This design was run with modified .lib files in place of the original ASAP7 PDK's. Gate delays, capacitances and power were changed (see the excerpt below), so these are not the results of the original ASAP7. The PDK's .lef, .gds and wire RC files are unchanged.

## src/rtl/addsub_pkg.sv

```systemverilog
// Shared definitions for the add/subtract sequencer.
//  - state_e        : sequencer states
//  - MODE_ADD/SUB   : operation select values, as seen on sw_mode and add_cin
//  - BCD_ADJ_*      : double-dabble correction threshold and offset
//  - bcd_adjust()   : one double-dabble nibble correction step
package addsub_pkg;

  typedef enum logic [2:0] {
    ST_IDLE   = 3'd0,
    ST_ISSUE  = 3'd1,
    ST_SETTLE = 3'd2,
    ST_LATCH  = 3'd3,
    ST_CONV   = 3'd4,
    ST_DONE   = 3'd5
  } state_e;

  localparam logic MODE_ADD = 1'b0;
  localparam logic MODE_SUB = 1'b1;

  localparam logic [3:0] BCD_ADJ_THRESH = 4'd5;
  localparam logic [3:0] BCD_ADJ_ADD    = 4'd3;

  // A nibble of 5 or more would reach 10+ after the next shift, so bump it
  // by 3 now; the shift then carries the overflow into the next digit.
  function automatic logic [3:0] bcd_adjust(input logic [3:0] nib);
    return (nib >= BCD_ADJ_THRESH) ? nib + BCD_ADJ_ADD : nib;
  endfunction

endpackage

```

## src/rtl/key_pulse.sv

```systemverilog
// Push-button conditioner: two-flop synchroniser followed by a falling-edge
// detector. A press (high -> low) gives exactly one single-cycle pulse no
// matter how long the button is held.
// Ports:
//  clk_i    in  system clock
//  rst_i    in  asynchronous reset, active-high
//  key_n_i  in  raw active-low button, asynchronous to clk_i
//  pulse_o  out one-cycle pulse on each press
module key_pulse (
  input  logic clk_i,
  input  logic rst_i,
  input  logic key_n_i,
  output logic pulse_o
);

  logic sync1_q;
  logic sync2_q;
  logic prev_q;

  // NOTE: key_n_i is asynchronous; only sync2_q (two flops deep) may feed
  // logic, sync1_q is allowed to go metastable.
  always_ff @(posedge clk_i or posedge rst_i) begin
    if (rst_i) begin
      sync1_q <= 1'b0;
      sync2_q <= 1'b0;
      prev_q  <= 1'b0;
    end else begin
      sync1_q <= key_n_i;
      sync2_q <= sync1_q;
      prev_q  <= sync2_q;
    end
  end

  // prev_q resets low, so the first rise of the idle-high button after reset
  // cannot be mistaken for a press.
  assign pulse_o = prev_q & ~sync2_q;

endmodule

```

## src/rtl/addsub_seq_ctrl.sv

```systemverilog
// Sequencer for the external ripple add/subtract datapath and the BCD
// display path. Two key presses capture operands A and B from sw_data, a go
// press drives the adder, samples sum/carry, converts the magnitude to BCD
// serially and holds sign + digits for the 7-segment decoders.
// Ports:
//  CLOCK_50            in  system clock
//  rst                 in  asynchronous reset, active-high
//  key_load_n/key_go_n in  raw active-low buttons
//  sw_data, sw_mode    in  operand value, 0 = add / 1 = subtract (A - B)
//  add_x/add_y/add_cin out adder operands and carry-in
//  add_sum/add_cout    in  adder result
//  result, neg         out magnitude and sign of the last result
//  ones/tens/hundreds  out BCD digits of result
//  a_valid/b_valid     out operand captured flags
//  busy, done          out operation in flight / one-cycle completion pulse
import addsub_pkg::*;

module addsub_seq_ctrl #(
  parameter int WIDTH      = 4,
  parameter int SETTLE_CYC = 1
) (
  input  logic             CLOCK_50,
  input  logic             rst,
  input  logic             key_load_n,
  input  logic             key_go_n,
  input  logic [WIDTH-1:0] sw_data,
  input  logic             sw_mode,
  output logic [WIDTH-1:0] add_x,
  output logic [WIDTH-1:0] add_y,
  output logic             add_cin,
  input  logic [WIDTH-1:0] add_sum,
  input  logic             add_cout,
  output logic [WIDTH:0]   result,
  output logic             neg,
  output logic [3:0]       ones,
  output logic [3:0]       tens,
  output logic [1:0]       hundreds,
  output logic             a_valid,
  output logic             b_valid,
  output logic             busy,
  output logic             done
);

  localparam logic [3:0] SETTLE_LAST = 4'(SETTLE_CYC - 1);
  localparam logic [3:0] CONV_LAST   = 4'(WIDTH);

  logic load_p;
  logic go_p;

  key_pulse u_key_load (
    .clk_i   (CLOCK_50),
    .rst_i   (rst),
    .key_n_i (key_load_n),
    .pulse_o (load_p)
  );

  key_pulse u_key_go (
    .clk_i   (CLOCK_50),
    .rst_i   (rst),
    .key_n_i (key_go_n),
    .pulse_o (go_p)
  );

  state_e           state_q;
  logic             ptr_q;          // 0 = next load goes to A, 1 = to B
  logic [WIDTH-1:0] op_a_q;
  logic [WIDTH-1:0] op_b_q;
  logic             mode_q;
  logic [3:0]       settle_cnt_q;
  logic [3:0]       conv_cnt_q;
  logic [WIDTH:0]   shift_q;        // binary bits still to be shifted in
  logic [8:0]       bcd_q;          // scratch: {hundreds[0], tens, ones}

  logic [WIDTH-1:0] add_x_q;
  logic [WIDTH-1:0] add_y_q;
  logic             add_cin_q;
  logic [WIDTH:0]   result_q;
  logic             neg_q;
  logic [3:0]       ones_q;
  logic [3:0]       tens_q;
  logic [1:0]       hundreds_q;
  logic             a_valid_q;
  logic             b_valid_q;
  logic             busy_q;
  logic             done_q;

  // Result interpretation at LATCH. For subtract the adder computed
  // A + ~B + 1; no carry-out means A < B and the sum is the negative
  // difference in two's complement.
  logic [WIDTH-1:0] sum_neg_d;
  logic [WIDTH:0]   latch_res_d;
  logic             latch_neg_d;

  assign sum_neg_d = ~add_sum + {{(WIDTH-1){1'b0}}, 1'b1};

  // NOTE: every signal written here gets a default first, so no path can
  // leave it unassigned and infer a latch.
  always_comb begin
    latch_res_d = {add_cout, add_sum};
    latch_neg_d = 1'b0;
    if (mode_q == MODE_SUB) begin
      if (add_cout) begin
        latch_res_d = {1'b0, add_sum};
      end else begin
        latch_res_d = {1'b0, sum_neg_d};
        latch_neg_d = 1'b1;
      end
    end
  end

  // One double-dabble step: correct the digits, then shift in the next
  // binary bit MSB first. The hundreds digit never exceeds 2 for legal
  // WIDTH, so it needs no correction and only its low bit is kept in the
  // scratch; its high bit appears only in the final shift.
  logic [8:0] bcd_adj_d;
  logic [9:0] bcd_shift_d;

  assign bcd_adj_d   = {bcd_q[8], bcd_adjust(bcd_q[7:4]), bcd_adjust(bcd_q[3:0])};
  assign bcd_shift_d = {bcd_adj_d, shift_q[WIDTH]};

  // NOTE: sequential state uses non-blocking assignments only, so every
  // register sees pre-edge values regardless of statement order.
  always_ff @(posedge CLOCK_50 or posedge rst) begin
    if (rst) begin
      state_q      <= ST_IDLE;
      ptr_q        <= 1'b0;
      op_a_q       <= '0;
      op_b_q       <= '0;
      mode_q       <= MODE_ADD;
      settle_cnt_q <= '0;
      conv_cnt_q   <= '0;
      shift_q      <= '0;
      bcd_q        <= '0;
      add_x_q      <= '0;
      add_y_q      <= '0;
      add_cin_q    <= 1'b0;
      result_q     <= '0;
      neg_q        <= 1'b0;
      ones_q       <= '0;
      tens_q       <= '0;
      hundreds_q   <= '0;
      a_valid_q    <= 1'b0;
      b_valid_q    <= 1'b0;
      busy_q       <= 1'b0;
      done_q       <= 1'b0;
    end else begin
      done_q <= 1'b0;
      case (state_q)
        ST_IDLE: begin
          // A load in the same cycle as go takes priority; go is dropped.
          if (load_p) begin
            if (!ptr_q) begin
              op_a_q    <= sw_data;
              a_valid_q <= 1'b1;
              b_valid_q <= 1'b0;
              ptr_q     <= 1'b1;
            end else begin
              op_b_q    <= sw_data;
              b_valid_q <= 1'b1;
              ptr_q     <= 1'b0;
            end
          end else if (go_p && a_valid_q && b_valid_q) begin
            mode_q  <= sw_mode;
            busy_q  <= 1'b1;
            state_q <= ST_ISSUE;
          end
        end

        ST_ISSUE: begin
          add_x_q      <= op_a_q;
          add_y_q      <= (mode_q == MODE_SUB) ? ~op_b_q : op_b_q;
          add_cin_q    <= mode_q;
          settle_cnt_q <= '0;
          state_q      <= ST_SETTLE;
        end

        ST_SETTLE: begin
          if (settle_cnt_q == SETTLE_LAST) begin
            state_q <= ST_LATCH;
          end else begin
            settle_cnt_q <= settle_cnt_q + 4'd1;
          end
        end

        ST_LATCH: begin
          result_q   <= latch_res_d;
          neg_q      <= latch_neg_d;
          shift_q    <= latch_res_d;
          bcd_q      <= '0;
          conv_cnt_q <= '0;
          state_q    <= ST_CONV;
        end

        ST_CONV: begin
          bcd_q   <= bcd_shift_d[8:0];
          shift_q <= {shift_q[WIDTH-1:0], 1'b0};
          if (conv_cnt_q == CONV_LAST) begin
            // Digits become visible together with the done pulse.
            ones_q     <= bcd_shift_d[3:0];
            tens_q     <= bcd_shift_d[7:4];
            hundreds_q <= bcd_shift_d[9:8];
            done_q     <= 1'b1;
            state_q    <= ST_DONE;
          end else begin
            conv_cnt_q <= conv_cnt_q + 4'd1;
          end
        end

        ST_DONE: begin
          busy_q  <= 1'b0;
          state_q <= ST_IDLE;
        end

        default: begin
          busy_q  <= 1'b0;
          state_q <= ST_IDLE;
        end
      endcase
    end
  end

  assign add_x    = add_x_q;
  assign add_y    = add_y_q;
  assign add_cin  = add_cin_q;
  assign result   = result_q;
  assign neg      = neg_q;
  assign ones     = ones_q;
  assign tens     = tens_q;
  assign hundreds = hundreds_q;
  assign a_valid  = a_valid_q;
  assign b_valid  = b_valid_q;
  assign busy     = busy_q;
  assign done     = done_q;

endmodule

```

## config.mk

```make
export PLATFORM = asap7
export DESIGN_NAME = addsub_seq_ctrl
export DESIGN_NICKNAME = d
export VERILOG_FILES = /design/src/rtl/addsub_pkg.sv /design/src/rtl/key_pulse.sv /design/src/rtl/addsub_seq_ctrl.sv
export SDC_FILE = /design/constraint.sdc
export NUM_CORES = 1
export LEC_CHECK = 0
export ABC_AREA = 1
export BUFFER_PORTS_ARGS = -buffer_cell BUFx2_ASAP7_75t_R
export CAP_MARGIN = 20
export CORE_MARGIN = 1
export CORE_UTILIZATION = 50
export CORNER = TC
export DETAILED_ROUTE_END_ITERATION = 7
export GPL_ROUTABILITY_DRIVEN = 0
export PLACE_DENSITY = 0.7
export SETUP_SLACK_MARGIN = 20.0
export SKIP_CTS_REPAIR_TIMING = 1
export SLEW_MARGIN = 40
export SYNTH_ARGS = -nofsm -noshare
export SYNTH_HDL_FRONTEND = slang
export SYNTH_SLANG_ARGS = --single-unit
export TC_NLDM_LIB_FILES = /design/modified/asap7sc7p5t_AO_RVT_TT_nldm_211120.lib /design/modified/asap7sc7p5t_INVBUF_RVT_TT_nldm_220122.lib /design/modified/asap7sc7p5t_OA_RVT_TT_nldm_211120.lib /design/modified/asap7sc7p5t_SIMPLE_RVT_TT_nldm_211120.lib /design/modified/asap7sc7p5t_SEQ_RVT_TT_nldm_220123.lib
```

## constraint.sdc

```tcl
# times in ps, capacitances in fF
create_clock -name CLOCK_50 -period 140 [get_ports CLOCK_50]
set_input_delay 14 -clock CLOCK_50 [delete_from_list [all_inputs] [get_ports CLOCK_50]]
set_output_delay 14 -clock CLOCK_50 [all_outputs]
set_load 1 [all_outputs]
```

## asap7_excerpts/config.mk

```make
# From asap7/config.mk (excerpt)
# A value set with ?= is a default, which the design's own settings replace.
export DONT_USE_CELLS          = *x1p*_ASAP7* *xp*_ASAP7*
export DONT_USE_CELLS          += SDF* ICG*
export PLACE_DENSITY ?= 0.60
export MIN_ROUTING_LAYER       ?= M2
export MIN_CLK_ROUTING_LAYER   ?= M4
export MAX_ROUTING_LAYER       ?= M7
```

## asap7_excerpts/tech.lef

```lef
# From asap7/lef/asap7_tech_1x_201209.lef (excerpt)
LAYER M2
  TYPE ROUTING ;
  DIRECTION HORIZONTAL ;
  WIDTH 0.018 ;
  PITCH 0.045 0.036 ;
END M2
LAYER M3
  TYPE ROUTING ;
  DIRECTION VERTICAL ;
  PITCH 0.036 ;
  WIDTH 0.018 ;
END M3
LAYER M4
  TYPE ROUTING ;
  DIRECTION HORIZONTAL ;
  PITCH 0.048 ;
  WIDTH 0.024 ;
END M4
LAYER M5
  TYPE ROUTING ;
  DIRECTION VERTICAL ;
  PITCH 0.048 ;
  WIDTH 0.024 ;
END M5
LAYER M6
  TYPE ROUTING ;
  DIRECTION HORIZONTAL ;
  PITCH 0.064 ;
  WIDTH 0.032 ;
END M6
LAYER M7
  TYPE ROUTING ;
  DIRECTION VERTICAL ;
  PITCH 0.064 ;
  WIDTH 0.032 ;
  TYPE ROUTING ;
  DIRECTION VERTICAL ;
END M7
# From asap7/lef/asap7sc7p5t_28_R_1x_220121a.lef (excerpt)
SITE asap7sc7p5t
  CLASS CORE ;
  SIZE 0.054 BY 0.270 ;
END asap7sc7p5t
```

## asap7_excerpts/setRC.tcl

```tcl
# From asap7/setRC.tcl (excerpt)
# kohm/um and fF/um, for estimates until the routed wires are extracted.
set_layer_rc -layer M2 -resistance 4.62311E-02 -capacitance 1.84542E-01
set_layer_rc -layer M3 -resistance 3.63251E-02 -capacitance 1.53955E-01
set_layer_rc -layer M4 -resistance 2.03083E-02 -capacitance 1.89434E-01
set_layer_rc -layer M5 -resistance 1.93005E-02 -capacitance 1.71593E-01
set_layer_rc -layer M6 -resistance 1.18619E-02 -capacitance 1.76146E-01
set_layer_rc -layer M7 -resistance 1.25311E-02 -capacitance 1.47030E-01
set_wire_rc -signal -resistance 3.23151E-02 -capacitance 1.73323E-01
set_wire_rc -clock -resistance 5.13971E-02 -capacitance 1.44549E-01
```

## asap7_excerpts/modified/cells.lib

```liberty
/* Modified .lib (not the original ASAP7 values) */
/* An excerpt, not the whole library; the values are the modified ones that the flow read. Cells:
   for some kinds of gate, the type with the most instances after synthesis of run 1. It also covers
   part of the worst setup path after synthesis of run 1. Delay tables are given for some arcs of
   that path, cut to the rows and columns near its slews and loads. Where several tables fit an
   arc's edges, the slowest sets its delay; tables that set no delay on this path are left out. The
   other tables are samples, cut to their first index points. All files have the units and
   conditions of the first. Other cells, attributes and tables are omitted. */
/* /design/modified/asap7sc7p5t_AO_RVT_TT_nldm_211120.lib (modified) */
library (asap7sc7p5t_AO_RVT_TT_nldm_211120) {
  delay_model : table_lookup;
  capacitive_load_unit (1,ff);
  leakage_power_unit : "1pW";
  time_unit : "1ps";
  voltage_unit : "1V";
  nom_voltage : 0.7;
  lu_table_template (delay_template_7x7_x1) {
    variable_1 : input_net_transition;
    variable_2 : total_output_net_capacitance;
  }
  cell (AOI21x1_ASAP7_75t_R) {
    area : 0.11664;
    leakage_power () {
      value : 215.83;
    }
    pin (Y) {
      direction : output;
      function : "(!A1 * !B) + (!A2 * !B)";
      timing () {
        related_pin : "A1";
        timing_sense : negative_unate;
        timing_type : combinational;
        cell_rise (delay_template_7x7_x1) {
          index_1 ("5, 10, 20");
          index_2 ("0.36, 0.72");
          values ( \
            "6.82591, 8.10244", \
            "7.86782, 9.13224", \
            "9.42241, 10.9445" \
          );
        }
      }
    }
    pin (A1) {
      direction : input;
      capacitance : 0.979018;
    }
    pin (A2) {
      direction : input;
      capacitance : 0.847694;
    }
    pin (B) {
      direction : input;
      capacitance : 0.998246;
    }
  }
}
/* /design/modified/asap7sc7p5t_INVBUF_RVT_TT_nldm_220122.lib (modified) */
library (asap7sc7p5t_INVBUF_RVT_TT_nldm_211120) {
  lu_table_template (delay_template_7x7_x1) {
    variable_1 : input_net_transition;
    variable_2 : total_output_net_capacitance;
  }
  power_lut_template (power_template_7x7_x1) {
    variable_1 : input_transition_time;
    variable_2 : total_output_net_capacitance;
  }
  cell (BUFx12f_ASAP7_75t_R) {
    area : 0.26244;
    leakage_power () {
      value : 1047.74;
    }
    pin (Y) {
      direction : output;
      function : "A";
      timing () {
        related_pin : "A";
        timing_sense : positive_unate;
        timing_type : combinational;
        cell_fall (delay_template_7x7_x1) {
          index_1 ("5, 10, 20");
          index_2 ("5.76, 11.52, 23.04");
          values ( \
            "9.91439, 11.3543, 13.7562", \
            "11.0541, 12.4979, 14.9116", \
            "13.1897, 14.6282, 17.0253" \
          );
        }
      }
    }
    pin (A) {
      direction : input;
      capacitance : 2.31945;
    }
  }
  cell (INVx1_ASAP7_75t_R) {
    area : 0.04374;
    leakage_power () {
      value : 61.3906;
    }
    pin (Y) {
      direction : output;
      function : "!A";
      internal_power () {
        related_pin : "A";
        rise_power (power_template_7x7_x1) {
          index_1 ("5, 10, 20");
          index_2 ("0.72, 1.44");
          values ( \
            "0.136165, 0.139728", \
            "0.130185, 0.133547", \
            "0.128089, 0.130213" \
          );
        }
      }
    }
    pin (A) {
      direction : input;
      capacitance : 0.52074;
    }
  }
  cell (INVx2_ASAP7_75t_R) {
    area : 0.05832;
    pin (Y) {
      direction : output;
      function : "!A";
      timing () {
        related_pin : "A";
        timing_sense : negative_unate;
        timing_type : combinational;
        cell_rise (delay_template_7x7_x1) {
          index_1 ("10, 20, 40");
          index_2 ("1.44, 2.88, 5.76");
          values ( \
            "4.96761, 6.71244, 10.1645", \
            "6.64242, 8.89152, 12.4683", \
            "8.92134, 12.0501, 16.6867" \
          );
        }
      }
    }
    pin (A) {
      direction : input;
      capacitance : 1.00196;
    }
  }
  cell (INVx3_ASAP7_75t_R) {
    area : 0.0729;
    pin (Y) {
      direction : output;
      function : "!A";
      timing () {
        related_pin : "A";
        timing_sense : negative_unate;
        timing_type : combinational;
        cell_fall (delay_template_7x7_x1) {
          index_1 ("10, 20, 40");
          index_2 ("1.44, 2.88, 5.76, 11.52");
          values ( \
            "3.85837, 5.00738, 6.89016, 10.6688", \
            "5.03164, 6.59268, 8.98218, 12.8645", \
            "6.54096, 8.71326, 11.9941, 16.895" \
          );
        }
      }
    }
    pin (A) {
      direction : input;
      capacitance : 1.48416;
    }
  }
}
/* /design/modified/asap7sc7p5t_OA_RVT_TT_nldm_211120.lib (modified) */
library (asap7sc7p5t_OA_RVT_TT_nldm_211120) {
  lu_table_template (delay_template_7x7_x1) {
    variable_1 : input_net_transition;
    variable_2 : total_output_net_capacitance;
  }
  cell (OAI21x1_ASAP7_75t_R) {
    area : 0.11664;
    leakage_power () {
      value : 224.136;
    }
    pin (Y) {
      direction : output;
      function : "(!A1 * !A2) + (!B)";
      timing () {
        related_pin : "B";
        timing_sense : negative_unate;
        timing_type : combinational;
        when : "(!A1 * A2)";
        cell_rise (delay_template_7x7_x1) {
          index_1 ("10, 20");
          index_2 ("0.72, 1.44");
          values ( \
            "6.08202, 7.3803", \
            "8.04832, 9.8212" \
          );
        }
      }
    }
    pin (A1) {
      direction : input;
      capacitance : 1.19027;
    }
    pin (A2) {
      direction : input;
      capacitance : 1.01917;
    }
    pin (B) {
      direction : input;
      capacitance : 1.33824;
    }
  }
}
/* /design/modified/asap7sc7p5t_SIMPLE_RVT_TT_nldm_211120.lib (modified) */
library (asap7sc7p5t_SIMPLE_RVT_TT_nldm_211120) {
  lu_table_template (delay_template_7x7_x1) {
    variable_1 : input_net_transition;
    variable_2 : total_output_net_capacitance;
  }
  power_lut_template (power_template_7x7_x1) {
    variable_1 : input_transition_time;
    variable_2 : total_output_net_capacitance;
  }
  cell (AND2x2_ASAP7_75t_R) {
    area : 0.08748;
    leakage_power () {
      value : 203.709;
    }
    pin (Y) {
      direction : output;
      function : "(A * B)";
    }
    pin (A) {
      direction : input;
      capacitance : 0.43016;
    }
    pin (B) {
      direction : input;
      capacitance : 0.468427;
    }
  }
  cell (AND3x4_ASAP7_75t_R) {
    area : 0.20412;
    pin (Y) {
      direction : output;
      function : "(A * B * C)";
      timing () {
        related_pin : "A";
        timing_sense : positive_unate;
        timing_type : combinational;
        cell_rise (delay_template_7x7_x1) {
          index_1 ("5, 10");
          index_2 ("2.88, 5.76, 11.52");
          values ( \
            "13.1547, 15.3526, 19.0066", \
            "13.9339, 16.0491, 19.6973" \
          );
        }
      }
    }
    pin (A) {
      direction : input;
      capacitance : 0.885471;
    }
    pin (B) {
      direction : input;
      capacitance : 0.84803;
    }
    pin (C) {
      direction : input;
      capacitance : 0.876464;
    }
  }
  cell (NAND2x1_ASAP7_75t_R) {
    area : 0.08748;
    leakage_power () {
      value : 204.368;
    }
    pin (Y) {
      direction : output;
      function : "(!A) + (!B)";
      timing () {
        related_pin : "A";
        timing_sense : negative_unate;
        timing_type : combinational;
        cell_rise (delay_template_7x7_x1) {
          index_1 ("5, 10");
          index_2 ("0.72, 1.44");
          values ( \
            "7.78283, 10.006", \
            "9.06937, 11.3655" \
          );
        }
      }
    }
    pin (A) {
      direction : input;
      capacitance : 1.23773;
    }
    pin (B) {
      direction : input;
      capacitance : 1.23791;
    }
  }
  cell (NOR2x1_ASAP7_75t_R) {
    area : 0.08748;
    leakage_power () {
      value : 173.153;
    }
    pin (Y) {
      direction : output;
      function : "(!A * !B)";
      timing () {
        related_pin : "A";
        timing_sense : negative_unate;
        timing_type : combinational;
        cell_rise (delay_template_7x7_x1) {
          index_1 ("5, 10");
          index_2 ("0.72, 1.44");
          values ( \
            "6.17244, 8.03836", \
            "7.17242, 9.05307" \
          );
        }
      }
      internal_power () {
        related_pin : "B";
        rise_power (power_template_7x7_x1) {
          index_1 ("5, 10, 20");
          index_2 ("0.72, 1.44, 2.88");
          values ( \
            "0.330717, 0.337199, 0.341856", \
            "0.320232, 0.330206, 0.332972", \
            "0.313033, 0.318348, 0.324252" \
          );
        }
      }
    }
    pin (A) {
      direction : input;
      capacitance : 0.911238;
    }
    pin (B) {
      direction : input;
      capacitance : 0.925634;
    }
  }
  cell (OR3x1_ASAP7_75t_R) {
    area : 0.08748;
    leakage_power () {
      value : 230.173;
    }
    pin (Y) {
      direction : output;
      function : "(A) + (B) + (C)";
      timing () {
        related_pin : "A";
        timing_sense : positive_unate;
        timing_type : combinational;
        cell_fall (delay_template_7x7_x1) {
          index_1 ("5, 10, 20");
          index_2 ("0.72, 1.44");
          values ( \
            "17.5071, 19.9515", \
            "18.2142, 20.6593", \
            "20.166, 22.6052" \
          );
        }
      }
    }
    pin (A) {
      direction : input;
      capacitance : 0.550103;
    }
    pin (B) {
      direction : input;
      capacitance : 0.514348;
    }
    pin (C) {
      direction : input;
      capacitance : 0.514614;
    }
  }
  cell (TIEHIx1_ASAP7_75t_R) {
    area : 0.04374;
    leakage_power () {
      value : 2.02548;
    }
    pin (H) {
      direction : output;
      function : "1";
    }
  }
  cell (XOR2x2_ASAP7_75t_R) {
    area : 0.16038;
    leakage_power () {
      value : 284.761;
    }
    pin (Y) {
      direction : output;
      function : "(A * !B) + (!A * B)";
      timing () {
        related_pin : "A";
        timing_sense : positive_unate;
        timing_type : combinational;
        when : "!B";
        cell_rise (delay_template_7x7_x1) {
          index_1 ("5, 10");
          index_2 ("1.44, 2.88");
          values ( \
            "14.7823, 17.2893", \
            "15.5564, 18.0617" \
          );
        }
      }
    }
    pin (A) {
      direction : input;
      capacitance : 0.948462;
    }
    pin (B) {
      direction : input;
      capacitance : 1.00119;
    }
  }
}
/* /design/modified/asap7sc7p5t_SEQ_RVT_TT_nldm_220123.lib (modified) */
library (asap7sc7p5t_SEQ_RVT_TT_nldm_220123) {
  lu_table_template (delay_template_7x7) {
    variable_1 : input_net_transition;
    variable_2 : total_output_net_capacitance;
  }
  power_lut_template (passive_power_template_7x1) {
    variable_1 : input_transition_time;
  }
  cell (DFFASRHQNx1_ASAP7_75t_R) {
    area : 0.37908;
    leakage_power () {
      value : 502.086;
    }
    pin (QN) {
      direction : output;
      function : "IQN";
      timing () {
        related_pin : "CLK";
        timing_sense : non_unate;
        timing_type : rising_edge;
        cell_fall (delay_template_7x7) {
          index_1 ("5, 10");
          index_2 ("1.44, 2.88, 5.76");
          values ( \
            "40.6931, 47.0513, 56.4517", \
            "41.9005, 48.2618, 57.6621" \
          );
        }
      }
    }
    pin (CLK) {
      direction : input;
      capacitance : 0.41198;
      internal_power () {
        when : "(!D * !RESETN * !SETN * !QN)";
        rise_power (passive_power_template_7x1) {
          index_1 ("5, 10");
          values ( \
            "0.312406, 0.309006" \
          );
        }
      }
    }
    pin (D) {
      direction : input;
      capacitance : 0.499894;
    }
    pin (RESETN) {
      direction : input;
      capacitance : 0.658413;
    }
    pin (SETN) {
      direction : input;
      capacitance : 0.960711;
    }
    ff (IQN,IQNN) {
      clear : "!SETN";
      clocked_on : "CLK";
      next_state : "!D";
      preset : "!RESETN";
    }
  }
}
```

# results with the modified .lib
### The excerpt's cells in the synthesized netlist of run 1

Cells by type
* INVx1: number 85, area of all instances 3.718 µm²
* DFFASRHQNx1: number 70, area of all instances 26.536 µm²
* NOR2x1: number 60, area of all instances 5.249 µm²
* AOI21x1: number 27, area of all instances 3.149 µm²
* OAI21x1: number 19, area of all instances 2.216 µm²
* AND2x2: number 17, area of all instances 1.487 µm²
* INVx2: number 13, area of all instances 0.758 µm²
* XOR2x2: number 11, area of all instances 1.764 µm²
* NAND2x1: number 9, area of all instances 0.787 µm²
* BUFx12f: number 3, area of all instances 0.787 µm²
* AND3x4: number 3, area of all instances 0.612 µm²
* OR3x1: number 3, area of all instances 0.262 µm²
* INVx3: number 1, area of all instances 0.073 µm²
* TIEHIx1: number 1, area of all instances 0.044 µm²
* types not in the excerpt (15): number 60, area of all instances 6.751 µm²
* all cells: number 382, area of all instances 54.194 µm²

### Slew, load and delay along the worst setup path after synthesis of run 1

No wires, ideal clock.

* kind: reg2reg
* launch clock arrival: 0.0 ps

Arcs
* DFFASRHQNx1: arc CLK to QN, edge in and out rise to fall, input transition 0.0 ps, output load 3.67 fF, cell delay 48.4 ps
* INVx2: arc A to Y, edge in and out fall to rise, input transition 30.2 ps, output load 1.85 fF, cell delay 8.6 ps
* AND3x4: arc A to Y, edge in and out rise to rise, input transition 9.6 ps, output load 5.55 fF, cell delay 15.8 ps
* INVx3: arc A to Y, edge in and out rise to fall, input transition 10.8 ps, output load 5.06 fF, cell delay 6.6 ps
* BUFx12f: arc A to Y, edge in and out fall to fall, input transition 8.2 ps, output load 9.27 fF, cell delay 11.5 ps
* OR3x1: arc A to Y, edge in and out fall to fall, input transition 6.6 ps, output load 1.34 fF, cell delay 19.8 ps
* OAI21x1: arc B to Y, edge in and out fall to rise, input transition 11.0 ps, output load 0.50 fF, cell delay 5.9 ps

* arrival time: 116.6 ps
* data required time: 124.5 ps
* setup slack: 7.9 ps

# results with the modified .lib
==> flow_metrics.py, run 1 <==
metrics = {
    "route": {
        "drt_iter0_drc": 91,
        "wl_um": 870,
        "wl_per_cell_um": 1.36,
        "ant_nets": 0,
        "vias_per_cell": 5.41,
        "via_count": 3466,
        "drc": 0,
        "first_pass_iters": 4,
    },
    "timing": {
        "finalCriticalPeriod_ps": 139,
        "relSlewSlack": 0.630,
        "tightest_slew_ps": 118,
        "setup_viol": 0,
        "whs_ps": -3.16,
        "finalCritPeriodShare": 0.996,
        "worst_clock_skew_ps": 3.10,
        "rsz0062_at_grt": "true",
        "final_hold_viol_count": 4,
        "fmax_ghz": 7.17,
        "slew_viol_final": 0,
    },
    "placement": {
        "place.port_buffers": 42,
        "dp.cells": 576,
        "dpl.hpwl_um": 603,
    },
    "grt": {
        "first_global_vias": 3180,
        "track_usage": 0.0700,
        "overflow": 0,
        "grt_pass1_wl_mm": 1.40,
        "grt_max_degree": 71,
    },
    "die": {
        "dieHeight_um": 12.4,
        "core_area_um2": 106,
        "dieArea_um2": 154,
        "start_util": 0.509,
        "die_w_um": 12.4,
        "std_cell_rows": 38,
        "io_pins": 43,
    },
    "worst_setup_path": {
        "cp-start-kind": "flip-flop",
        "r2r_setup_slack_ps": 0.5,
        "timing.rr.start": "state_q[2]",
        "crit_start": "state_q[2]",
        "end_kind": "flip-flop",
        "critPathKind": "reg -> reg",
        "critPathMaxFanout": 5,
        "reg2reg_to": "settle_cnt_q[2]",
        "reg2reg_depth": 7,
        "crit_arrival_ps": 164,
        "required_ps": 164,
        "crit_path_end": "settle_cnt_q[2]",
    },
    "clock_tree": {
        "root_buffer": "BUFx2",
        "cts.sinks": 70,
        "cts_tree": "done",
        "path_clk_slew_ps": 18,
        "clk-insertion-delay-late_ps": 36,
        "htreeDepth": 3,
        "clock_path_buffers": 2,
        "cts_made_buffers": 9,
    },
    "run_status": {
        "violations": "negative hold slack",
        "outcome": "finished with violations",
    },
    "worst_hold_path": {
        "hold_class": "in -> async",
    },
    "cells_and_area": {
        "largest_reg_flops": 9,
        "nNetsFinal": 576,
        "area_growth_pct": 30.1,
        "top_register": "bcd_q",
        "fin_cells": 641,
        "drive_gt1_frac": 0.358,
        "n_antenna_cell": 0,
        "fin_util": 0.663,
        "nFillCells": 595,
    },
    "synth": {
        "yosysSeqAreaShare": 0.490,
        "yosys.cell_types.count": 29,
        "synth_area_um2": 54.2,
        "synthCells": 382,
        "syn_area_per_cell_um2": 0.142,
        "ys_warn_count": 1,
        "synth.area.top_cells": "DFFASRHQNx1, NOR2x1, INVx1",
        "ys_ff_latch": 70,
        "synth_top_area_share": 0.490,
        "netlist.top_cell.by_area": "DFFASRHQNx1",
    },
    "power_and_ir_drop": {
        "p_per_area_nw_per_um2": 39900,
        "ir_worst_vdd_mv": 15.8,
        "power_leakage_nw": 87.1,
    },
    "flow_run": {
        "maxCapViolations": 0,
    },
}
## kinds of logic after synthesis
kind of cell | Yosys count | synth area share
AND/OR/NAND/NOR | 124 | 0.223
AO/OA/AOI/OAI | 66 | 0.136
XOR/XNOR | 12 | 0.0358
other | 1 | 0.000807
buffers and inverters | 109 | 0.115
flip-flops | 70 | 0.490
## synthesized netlist by cell type (all sizes together)
library cell	number
AND2	19
AND3	19
AND4	1
AO21	13
AOI21	27
AOI22	1
BUF	9
DFFASRHQN	70
INV	100
NAND2	9
NOR2	68
NOR3	4
OA21	4
OAI21	19
OAI22	2
OR2	1
OR3	3
TIEHI	1
XOR2	12
## final cells by class
cell class / instances / area (um^2) / area share
clock inverter: 2 / 0.0875 / 0.00124
clock buffer: 12 / 1.24 / 0.0176
sequential: 70 / 26.5 / 0.376
inverter: 100 / 4.87 / 0.0691
timing repair buffer: 108 / 9.89 / 0.140
multi-input combinational: 203 / 22.6 / 0.321
tie: 70 / 3.06 / 0.0434
tap: 76 / 2.22 / 0.0314
## metal layers
layer  share of wire  vias to the layer above  wire [um]  GRT usage
M7                 0                        -          0          0
M6                 0                        0          0          0
M5             0.034                        0         30     0.0275
M4             0.077                       31         67     0.0258
M3              0.50                      135        436      0.136
M2              0.39                     1876        335      0.157
M1                 -                     1424          -          -
## worst min-delay path by stage
stage                  endpoint  depth (start not counted)
2_1_floorplan  u_key_go.sync1_q                          0
3_3_place_gp   u_key_go.sync1_q                          1
3_5_place_dp   u_key_go.sync1_q                          1
4_1_cts        u_key_go.sync1_q                          1
5_1_grt                add_y[2]                          4
6_report               add_y[1]                          4
## placed cells by master (no fill, tap or decap), types with 3 or more instances in the layout
master and n:
INVx1 82, DFFASRHQNx1 70, TIEHIx1 70, BUFx2 67
NOR2x1 50, BUFx3 38, AOI21x1 27, OAI21x1 19
NOR2x2 18, AND2x2 16, INVx2 15, AND3x1 12
AO21x1 12, XOR2x2 11, NAND2x1 9, AND3x4 7
BUFx6f 7, BUFx12f 5, OA21x2 4, NOR3x1 4
OR3x1 3
## report_power, final
group,switching [mW],internal (mW)
Sequential,0.105,0.867
Combinational,0.652,0.862
Clock,0.179,0.153
## through the flow
step | hold WS (ps) | worst slack, ps | total power [mW] | setup TNS, ps | instance area [um^2]
floorplan | 6.74 | 8.05 | 2.03 | 0 | 57.3
global placement | 16.1 | 1.58 | 2.19 | 0 | 62.6
detailed placement | 16.2 | 0.666 | 2.21 | 0 | 62.6
CTS | -25.0 | -2.74 | 2.54 | -9.40 | 64.0
global route | -3.74 | -3.08 | 2.92 | -17.6 | 70.5
finish | -3.16 | 0.537 | 2.82 | 0 | 70.5
## worst max-delay path, cell delays in order, from the launching register on
cell and delay [ps]:
DFFASRHQNx1 49, BUFx3 15, BUFx3 10, AND3x4 13, INVx5 5, OAI21x1 13
BUFx3 14, OAI21x1 8
(Power assumes the default switching activity.)
==> run 2, diff against run 1 <==
Settings changed: CORE_MARGIN 1 to 2.5.
# results with the modified .lib
==> run 2 against run 1 <==
Compared with the run above:
- the run now ends clean
- register-to-register slack improved by 3 ps
- sequential power is essentially flat
- wire length rose by 8.7%
- hold slack better by 6.9 ps
- clock skew increased by 0.40 ps
- via count is 0.63% higher
- global-route usage fell by 2.4 points
- sequential share of layout area down 0.54 points
- non-clock buffer count increased by 11
- die area grew 54%
- critical endpoint is now shift_q[1]
==> flow_metrics.py, run 2 (synthesis gave the netlist of run 1 again) <==
metrics = {
    "power_and_ir_drop": {
        "p_int_mw": 1.92,
        "p_switching_uw": 949,
        "clkPwrFrac": 0.115,
        "pwr-share-comb": 0.547,
        "ir_worst_vdd_mv": 19.3,
        "seqPwrFrac": 0.338,
        "p_per_area_nw_per_um2": 40100,
        "report.power.total_mw": 2.87,
        "swShare": 0.330,
        "power_leakage_nw": 89.2,
    },
    "worst_setup_path": {
        "crit_arrival_ps": 159,
        "critPathMaxFanout": 6,
        "critPathKind": "reg -> reg",
        "required_ps": 162,
        "end_kind": "flip-flop",
        "cp-start-kind": "flip-flop",
    },
    "route": {
        "vias_per_cell": 5.37,
        "wl_per_cell_um": 1.46,
        "wl_um": 946,
        "via_count": 3488,
        "ant_nets": 0,
        "drc": 0,
        "first_pass_iters": 4,
        "drt_iter0_drc": 32,
    },
    "clock_tree": {
        "root_buffer": "BUFx2",
        "clk-insertion-delay-late_ps": 36,
        "cts_made_buffers": 9,
        "cts_tree": "done",
        "clock_path_buffers": 2,
        "htreeDepth": 3,
        "path_clk_slew_ps": 19,
        "cts.sinks": 70,
    },
    "timing": {
        "fmax_ghz": 7.33,
        "slew_viol_final": 0,
        "whs_ps": 3.71,
        "final_hold_viol_count": 0,
        "rsz0062_at_grt": "true",
        "worst_clock_skew_ps": 3.50,
        "finalCritPeriodShare": 0.975,
        "setup_viol": 0,
        "finalCriticalPeriod_ps": 136,
        "setup_tns_ps": 0,
        "worst_slack_ps": 3.57,
        "tightest_slew_ps": 76.3,
        "relSlewSlack": 0.762,
    },
    "die": {
        "core_area_um2": 104,
        "die_w_um": 15.4,
        "std_cell_rows": 37,
        "start_util": 0.523,
        "dieHeight_um": 15.4,
        "io_pins": 43,
        "dieArea_um2": 237,
    },
    "grt": {
        "first_global_vias": 3090,
        "grt_max_degree": 71,
        "track_usage": 0.0457,
        "grt_pass1_wl_mm": 1.43,
        "overflow": 0,
    },
    "cells_and_area": {
        "top_register": "bcd_q",
        "drive_gt1_frac": 0.378,
        "fin_util": 0.691,
        "area_growth_pct": 32.0,
        "nNetsFinal": 587,
        "largest_reg_flops": 9,
        "final_cell_mix": "INVx1, DFFASRHQNx1, TIEHIx1, BUFx2, BUFx3",
        "final_common_cell": "INVx1",
        "n_antenna_cell": 0,
    },
    "placement": {
        "place.port_buffers": 42,
        "dpl.hpwl_um": 672,
        "dp_slack_ps": -1.08,
    },
    "run_status": {
        "outcome": "complete, no violations",
    },
    "flow_run": {
        "maxCapViolations": 0,
    },
    "worst_hold_path": {
        "hold_class": "in -> async",
    },
}
-- run 2: final cells by class --
| type | count | area, um^2 |
|---|---|---|
| fill | 575 | 32.0 |
| inverter | 100 | 4.77 |
| multi-input combinational | 203 | 22.9 |
| clock buffer | 12 | 1.24 |
| tie | 70 | 3.06 |
| sequential | 70 | 26.5 |
| timing repair buffer | 119 | 10.8 |
| clock inverter | 2 | 0.0875 |
| tap | 74 | 2.16 |
-- run 2: stage by stage --
step,instances,cell area (um^2)
4_1_cts,591,64.0
5_1_grt,650,71.5
3_3_place_gp,577,62.7
6_report,650,71.5
3_5_place_dp,577,62.7
2_1_floorplan,451,57.3
-- run 2: worst max-delay path: stages (launching register included) --
cell	delay, ps
DFFASRHQNx1	53
INVx2	8
AND3x4	16
NOR2x2	12
BUFx3	14
AOI21x1	9
NAND2x1	9
-- run 2: power groups by stage --
stage / Sequential (mW) / Clock (mW) / Combinational (mW)
after floorplan: 0.990 / 0 / 1.04
after global placement: 0.989 / 0 / 1.21
after detailed placement: 0.993 / 0 / 1.22
after CTS: 0.978 / 0.334 / 1.23
after global routing: 0.983 / 0.356 / 1.65
final: 0.971 / 0.329 / 1.57
-- run 2: worst paths after layout --
check	to	slack [ps]	cells past startpoint	start
min reg2reg	u_key_load.sync2_q	30	1	u_key_load.sync1_q
max reg2reg	shift_q[1]	4	6	state_q[0]
min	add_y[2]	4	4	rst
max in group asynchronous	u_key_load.prev_q	108	4	rst
min in group CLOCK_50	shift_q[3]	4	4	add_sum[3]
max	shift_q[1]	4	6	state_q[0]
-- run 2: layer usage --
metal / wire [um] / part of all wire / vias up / track usage
M1: - / - / 1446 / -
M2: 351 / 0.37 / 1882 / 0.0955
M3: 484 / 0.51 / 126 / 0.0877
M4: 79 / 0.084 / 34 / 0.0238
M5: 30 / 0.032 / 0 / 0.0173
M6: 0 / 0 / 0 / 0
M7: 0 / 0 / - / 0
==> run 3, diff against run 2 <==
Settings changed: SYNTH_HIERARCHICAL set to 1, SYNTH_MINIMUM_KEEP_SIZE set to 0.
# results with the modified .lib
==> run 3 against run 2 <==
Compared with the run above:
- the flow now finishes with violations (negative setup slack)
- clock-buffer cell count down 1
- critical path depth up 1
- via count increased by 1.1%
- global-route usage up 0.22 points
- clock skew decreased by 0.20 ps
- sequential share of layout area rose by 0.90 points
- critical endpoint is now conv_cnt_q[2]
- largest power group unchanged
==> flow_metrics.py, run 3 <==
metrics = {
    "run_status": {
        "outcome": "finished with violations",
        "violations": "negative setup slack",
    },
    "cells_and_area": {
        "nNetsFinal": 564,
        "final_cell_mix": "BUFx2, DFFASRHQNx1, TIEHIx1, INVx1, NOR2x1",
        "largest_reg_flops": 9,
        "final_common_cell": "BUFx2",
        "drive_gt1_frac": 0.389,
        "fin_cells": 629,
        "nFillCells": 541,
        "area_growth_pct": 34.1,
        "top_register": "bcd_q",
        "n_antenna_cell": 0,
    },
    "grt": {
        "track_usage": 0.0479,
        "overflow": 0,
        "grt_max_degree": 65,
        "grt_pass1_wl_mm": 1.43,
        "first_global_vias": 2923,
    },
    "synth": {
        "async_reset_ff_frac": 1.00,
        "ys_ff_latch": 70,
        "synthTopCellsByCount": "INVx1, DFFASRHQNx1, NOR2x1",
        "syn_area_per_cell_um2": 0.144,
        "netlist.top_cell.by_area": "DFFASRHQNx1",
        "synth.area.top_cells": "DFFASRHQNx1, NOR2x1, INVx1",
        "yosysSeqAreaShare": 0.509,
        "yosys.cell_types.count": 28,
        "synth_ff_type": "DFFASRHQNx1",
        "synth_area_um2": 52.1,
        "synth_top_area_share": 0.509,
        "synthCells": 363,
        "yosysMostFrequentCell": "INVx1",
        "ys_warn_count": 34,
    },
    "die": {
        "dieArea_um2": 231,
        "dieHeight_um": 15.2,
        "start_util": 0.514,
        "core_area_um2": 101,
        "std_cell_rows": 37,
        "die_w_um": 15.2,
        "io_pins": 43,
    },
    "worst_setup_path": {
        "critPathMaxFanout": 5,
        "r2r_setup_slack_ps": -0.07,
        "worstPathCellList": "INVx1 -> AND3x4 -> NOR2x2 -> NOR2x2 -> AND2x2 -> NOR2x1 -> INVx2",
        "reg2reg_to": "conv_cnt_q[2]",
        "timing.rr.start": "state_q[1]",
        "end_kind": "flip-flop",
        "critPathBufInv": 2,
        "crit_start": "state_q[1]",
        "cp-start-kind": "flip-flop",
        "reg2reg_depth": 7,
        "crit_slowest_cell": "DFFASRHQNx1",
        "crit_family": "simple AND/OR/NAND/NOR gates",
        "required_ps": 164,
        "crit_arrival_ps": 164,
        "cpPeakStageDelay_ps": 52,
        "crit_path_frequent_cell": "NOR2x2",
        "crit_cells": 7,
        "critPathKind": "reg -> reg",
    },
    "power_and_ir_drop": {
        "p_per_area_nw_per_um2": 39200,
        "pwr-share-comb": 0.527,
        "seqPwrFrac": 0.350,
        "power_leakage_nw": 86.7,
        "p_switching_uw": 921,
        "p_int_mw": 1.81,
        "clkPwrFrac": 0.122,
        "swShare": 0.337,
        "ir_worst_vdd_mv": 13.4,
    },
    "placement": {
        "dp_slack_ps": 4.38,
        "place.port_buffers": 42,
        "dp.cells": 551,
        "dpl.hpwl_um": 671,
    },
    "flow_run": {
        "maxCapViolations": 0,
    },
    "clock_tree": {
        "path_clk_slew_ps": 20,
        "clk-insertion-delay-late_ps": 37,
        "cts.sinks": 70,
        "cts_tree": "done",
        "clock_path_buffers": 2,
        "root_buffer": "BUFx2",
        "cts_made_buffers": 9,
        "htreeDepth": 3,
    },
    "route": {
        "drc": 0,
        "wl_per_cell_um": 1.55,
        "drt_iter0_drc": 78,
        "ant_nets": 0,
        "first_pass_iters": 3,
        "via_count": 3527,
        "wl_um": 973,
        "vias_per_cell": 5.61,
    },
    "worst_hold_path": {
        "hold_path_end": "result[0]",
        "hold_class": "in -> reg",
        "hp-start": "add_sum[0]",
        "min_path_cells": 5,
    },
    "timing": {
        "finalCritPeriodShare": 1.00,
        "setup_viol": 1,
        "tightest_slew_ps": 112,
        "final_hold_viol_count": 0,
        "whs_ps": 5.35,
        "finalCriticalPeriod_ps": 140,
        "rsz0062_at_grt": "true",
        "fmax_ghz": 7.14,
        "slew_viol_final": 0,
        "setup_tns_ps": -0.0666,
        "worst_slack_ps": -0.0666,
        "relSlewSlack": 0.651,
        "worst_clock_skew_ps": 3.30,
    },
}
## run 3: power by group through the flow
stage	clock network (mW)	registers, mW	logic, mW
2_1_floorplan	0	0.966	1.01
3_3_place_gp	0	0.975	1.16
3_5_place_dp	0	0.979	1.17
4_1_cts	0.339	0.964	1.18
5_1_grt	0.360	0.970	1.51
6_report	0.335	0.958	1.44
## run 3: metal layers
metal,global-route usage,up-vias,wire length [um]
M3,0.0890,163,477
M2,0.103,1929,359
M6,0,0,0
M1,-,1396,-
M4,0.0257,39,107
M7,0,-,0
M5,0.0179,0,28
## run 3: cell families after synthesis
family / count (synthesis) / synth area share
AO/OA/AOI/OAI: 63 / 0.131
other: 3 / 0.00252
AND/OR/NAND/NOR: 117 / 0.209
XOR/XNOR: 15 / 0.0462
buffers and inverters: 95 / 0.102
flip-flops: 70 / 0.509
## run 3: layout make-up
cell class,instances,area (um^2),area share
Timing Repair inverter,1,0.117,0.00167
Clock buffer,11,1.04,0.0148
Tap cell,74,2.16,0.0309
Clock inverter,5,0.379,0.00543
Timing Repair Buffer,116,10.3,0.148
Sequential cell,70,26.5,0.380
Inverter,85,4.20,0.0601
Tie cell,70,3.06,0.0438
Multi-Input combinational cell,197,22.0,0.315
## run 3: how the worst max path moves through the flow
| stage | end | slack (ps) |
|---|---|---|
| 2_1_floorplan | conv_cnt_q[2] | 7 |
| 3_3_place_gp | conv_cnt_q[2] | 7 |
| 3_5_place_dp | tens[2] | 4 |
| 4_1_cts | conv_cnt_q[2] | -0.2 |
| 5_1_grt | conv_cnt_q[1] | -3 |
| 6_report | conv_cnt_q[2] | -0.07 |
## run 3: per-stage QoR
step / instance area [um^2] / total power [mW] / util
after floorplan: 56.2 / 1.97 / -
after global placement: 61.2 / 2.14 / 0.604
after detailed placement: 61.2 / 2.15 / 0.604
after CTS: 62.6 / 2.48 / 0.618
after global routing: 69.9 / 2.84 / 0.689
final: 69.9 / 2.74 / 0.689
## run 3: worst register-to-register path: stages, from the launching register on
cell         delay, ps
DFFASRHQNx1         52
INVx1               12
AND3x4              17
NOR2x2              12
NOR2x2              13
AND2x2              12
NOR2x1               6
INVx2                4
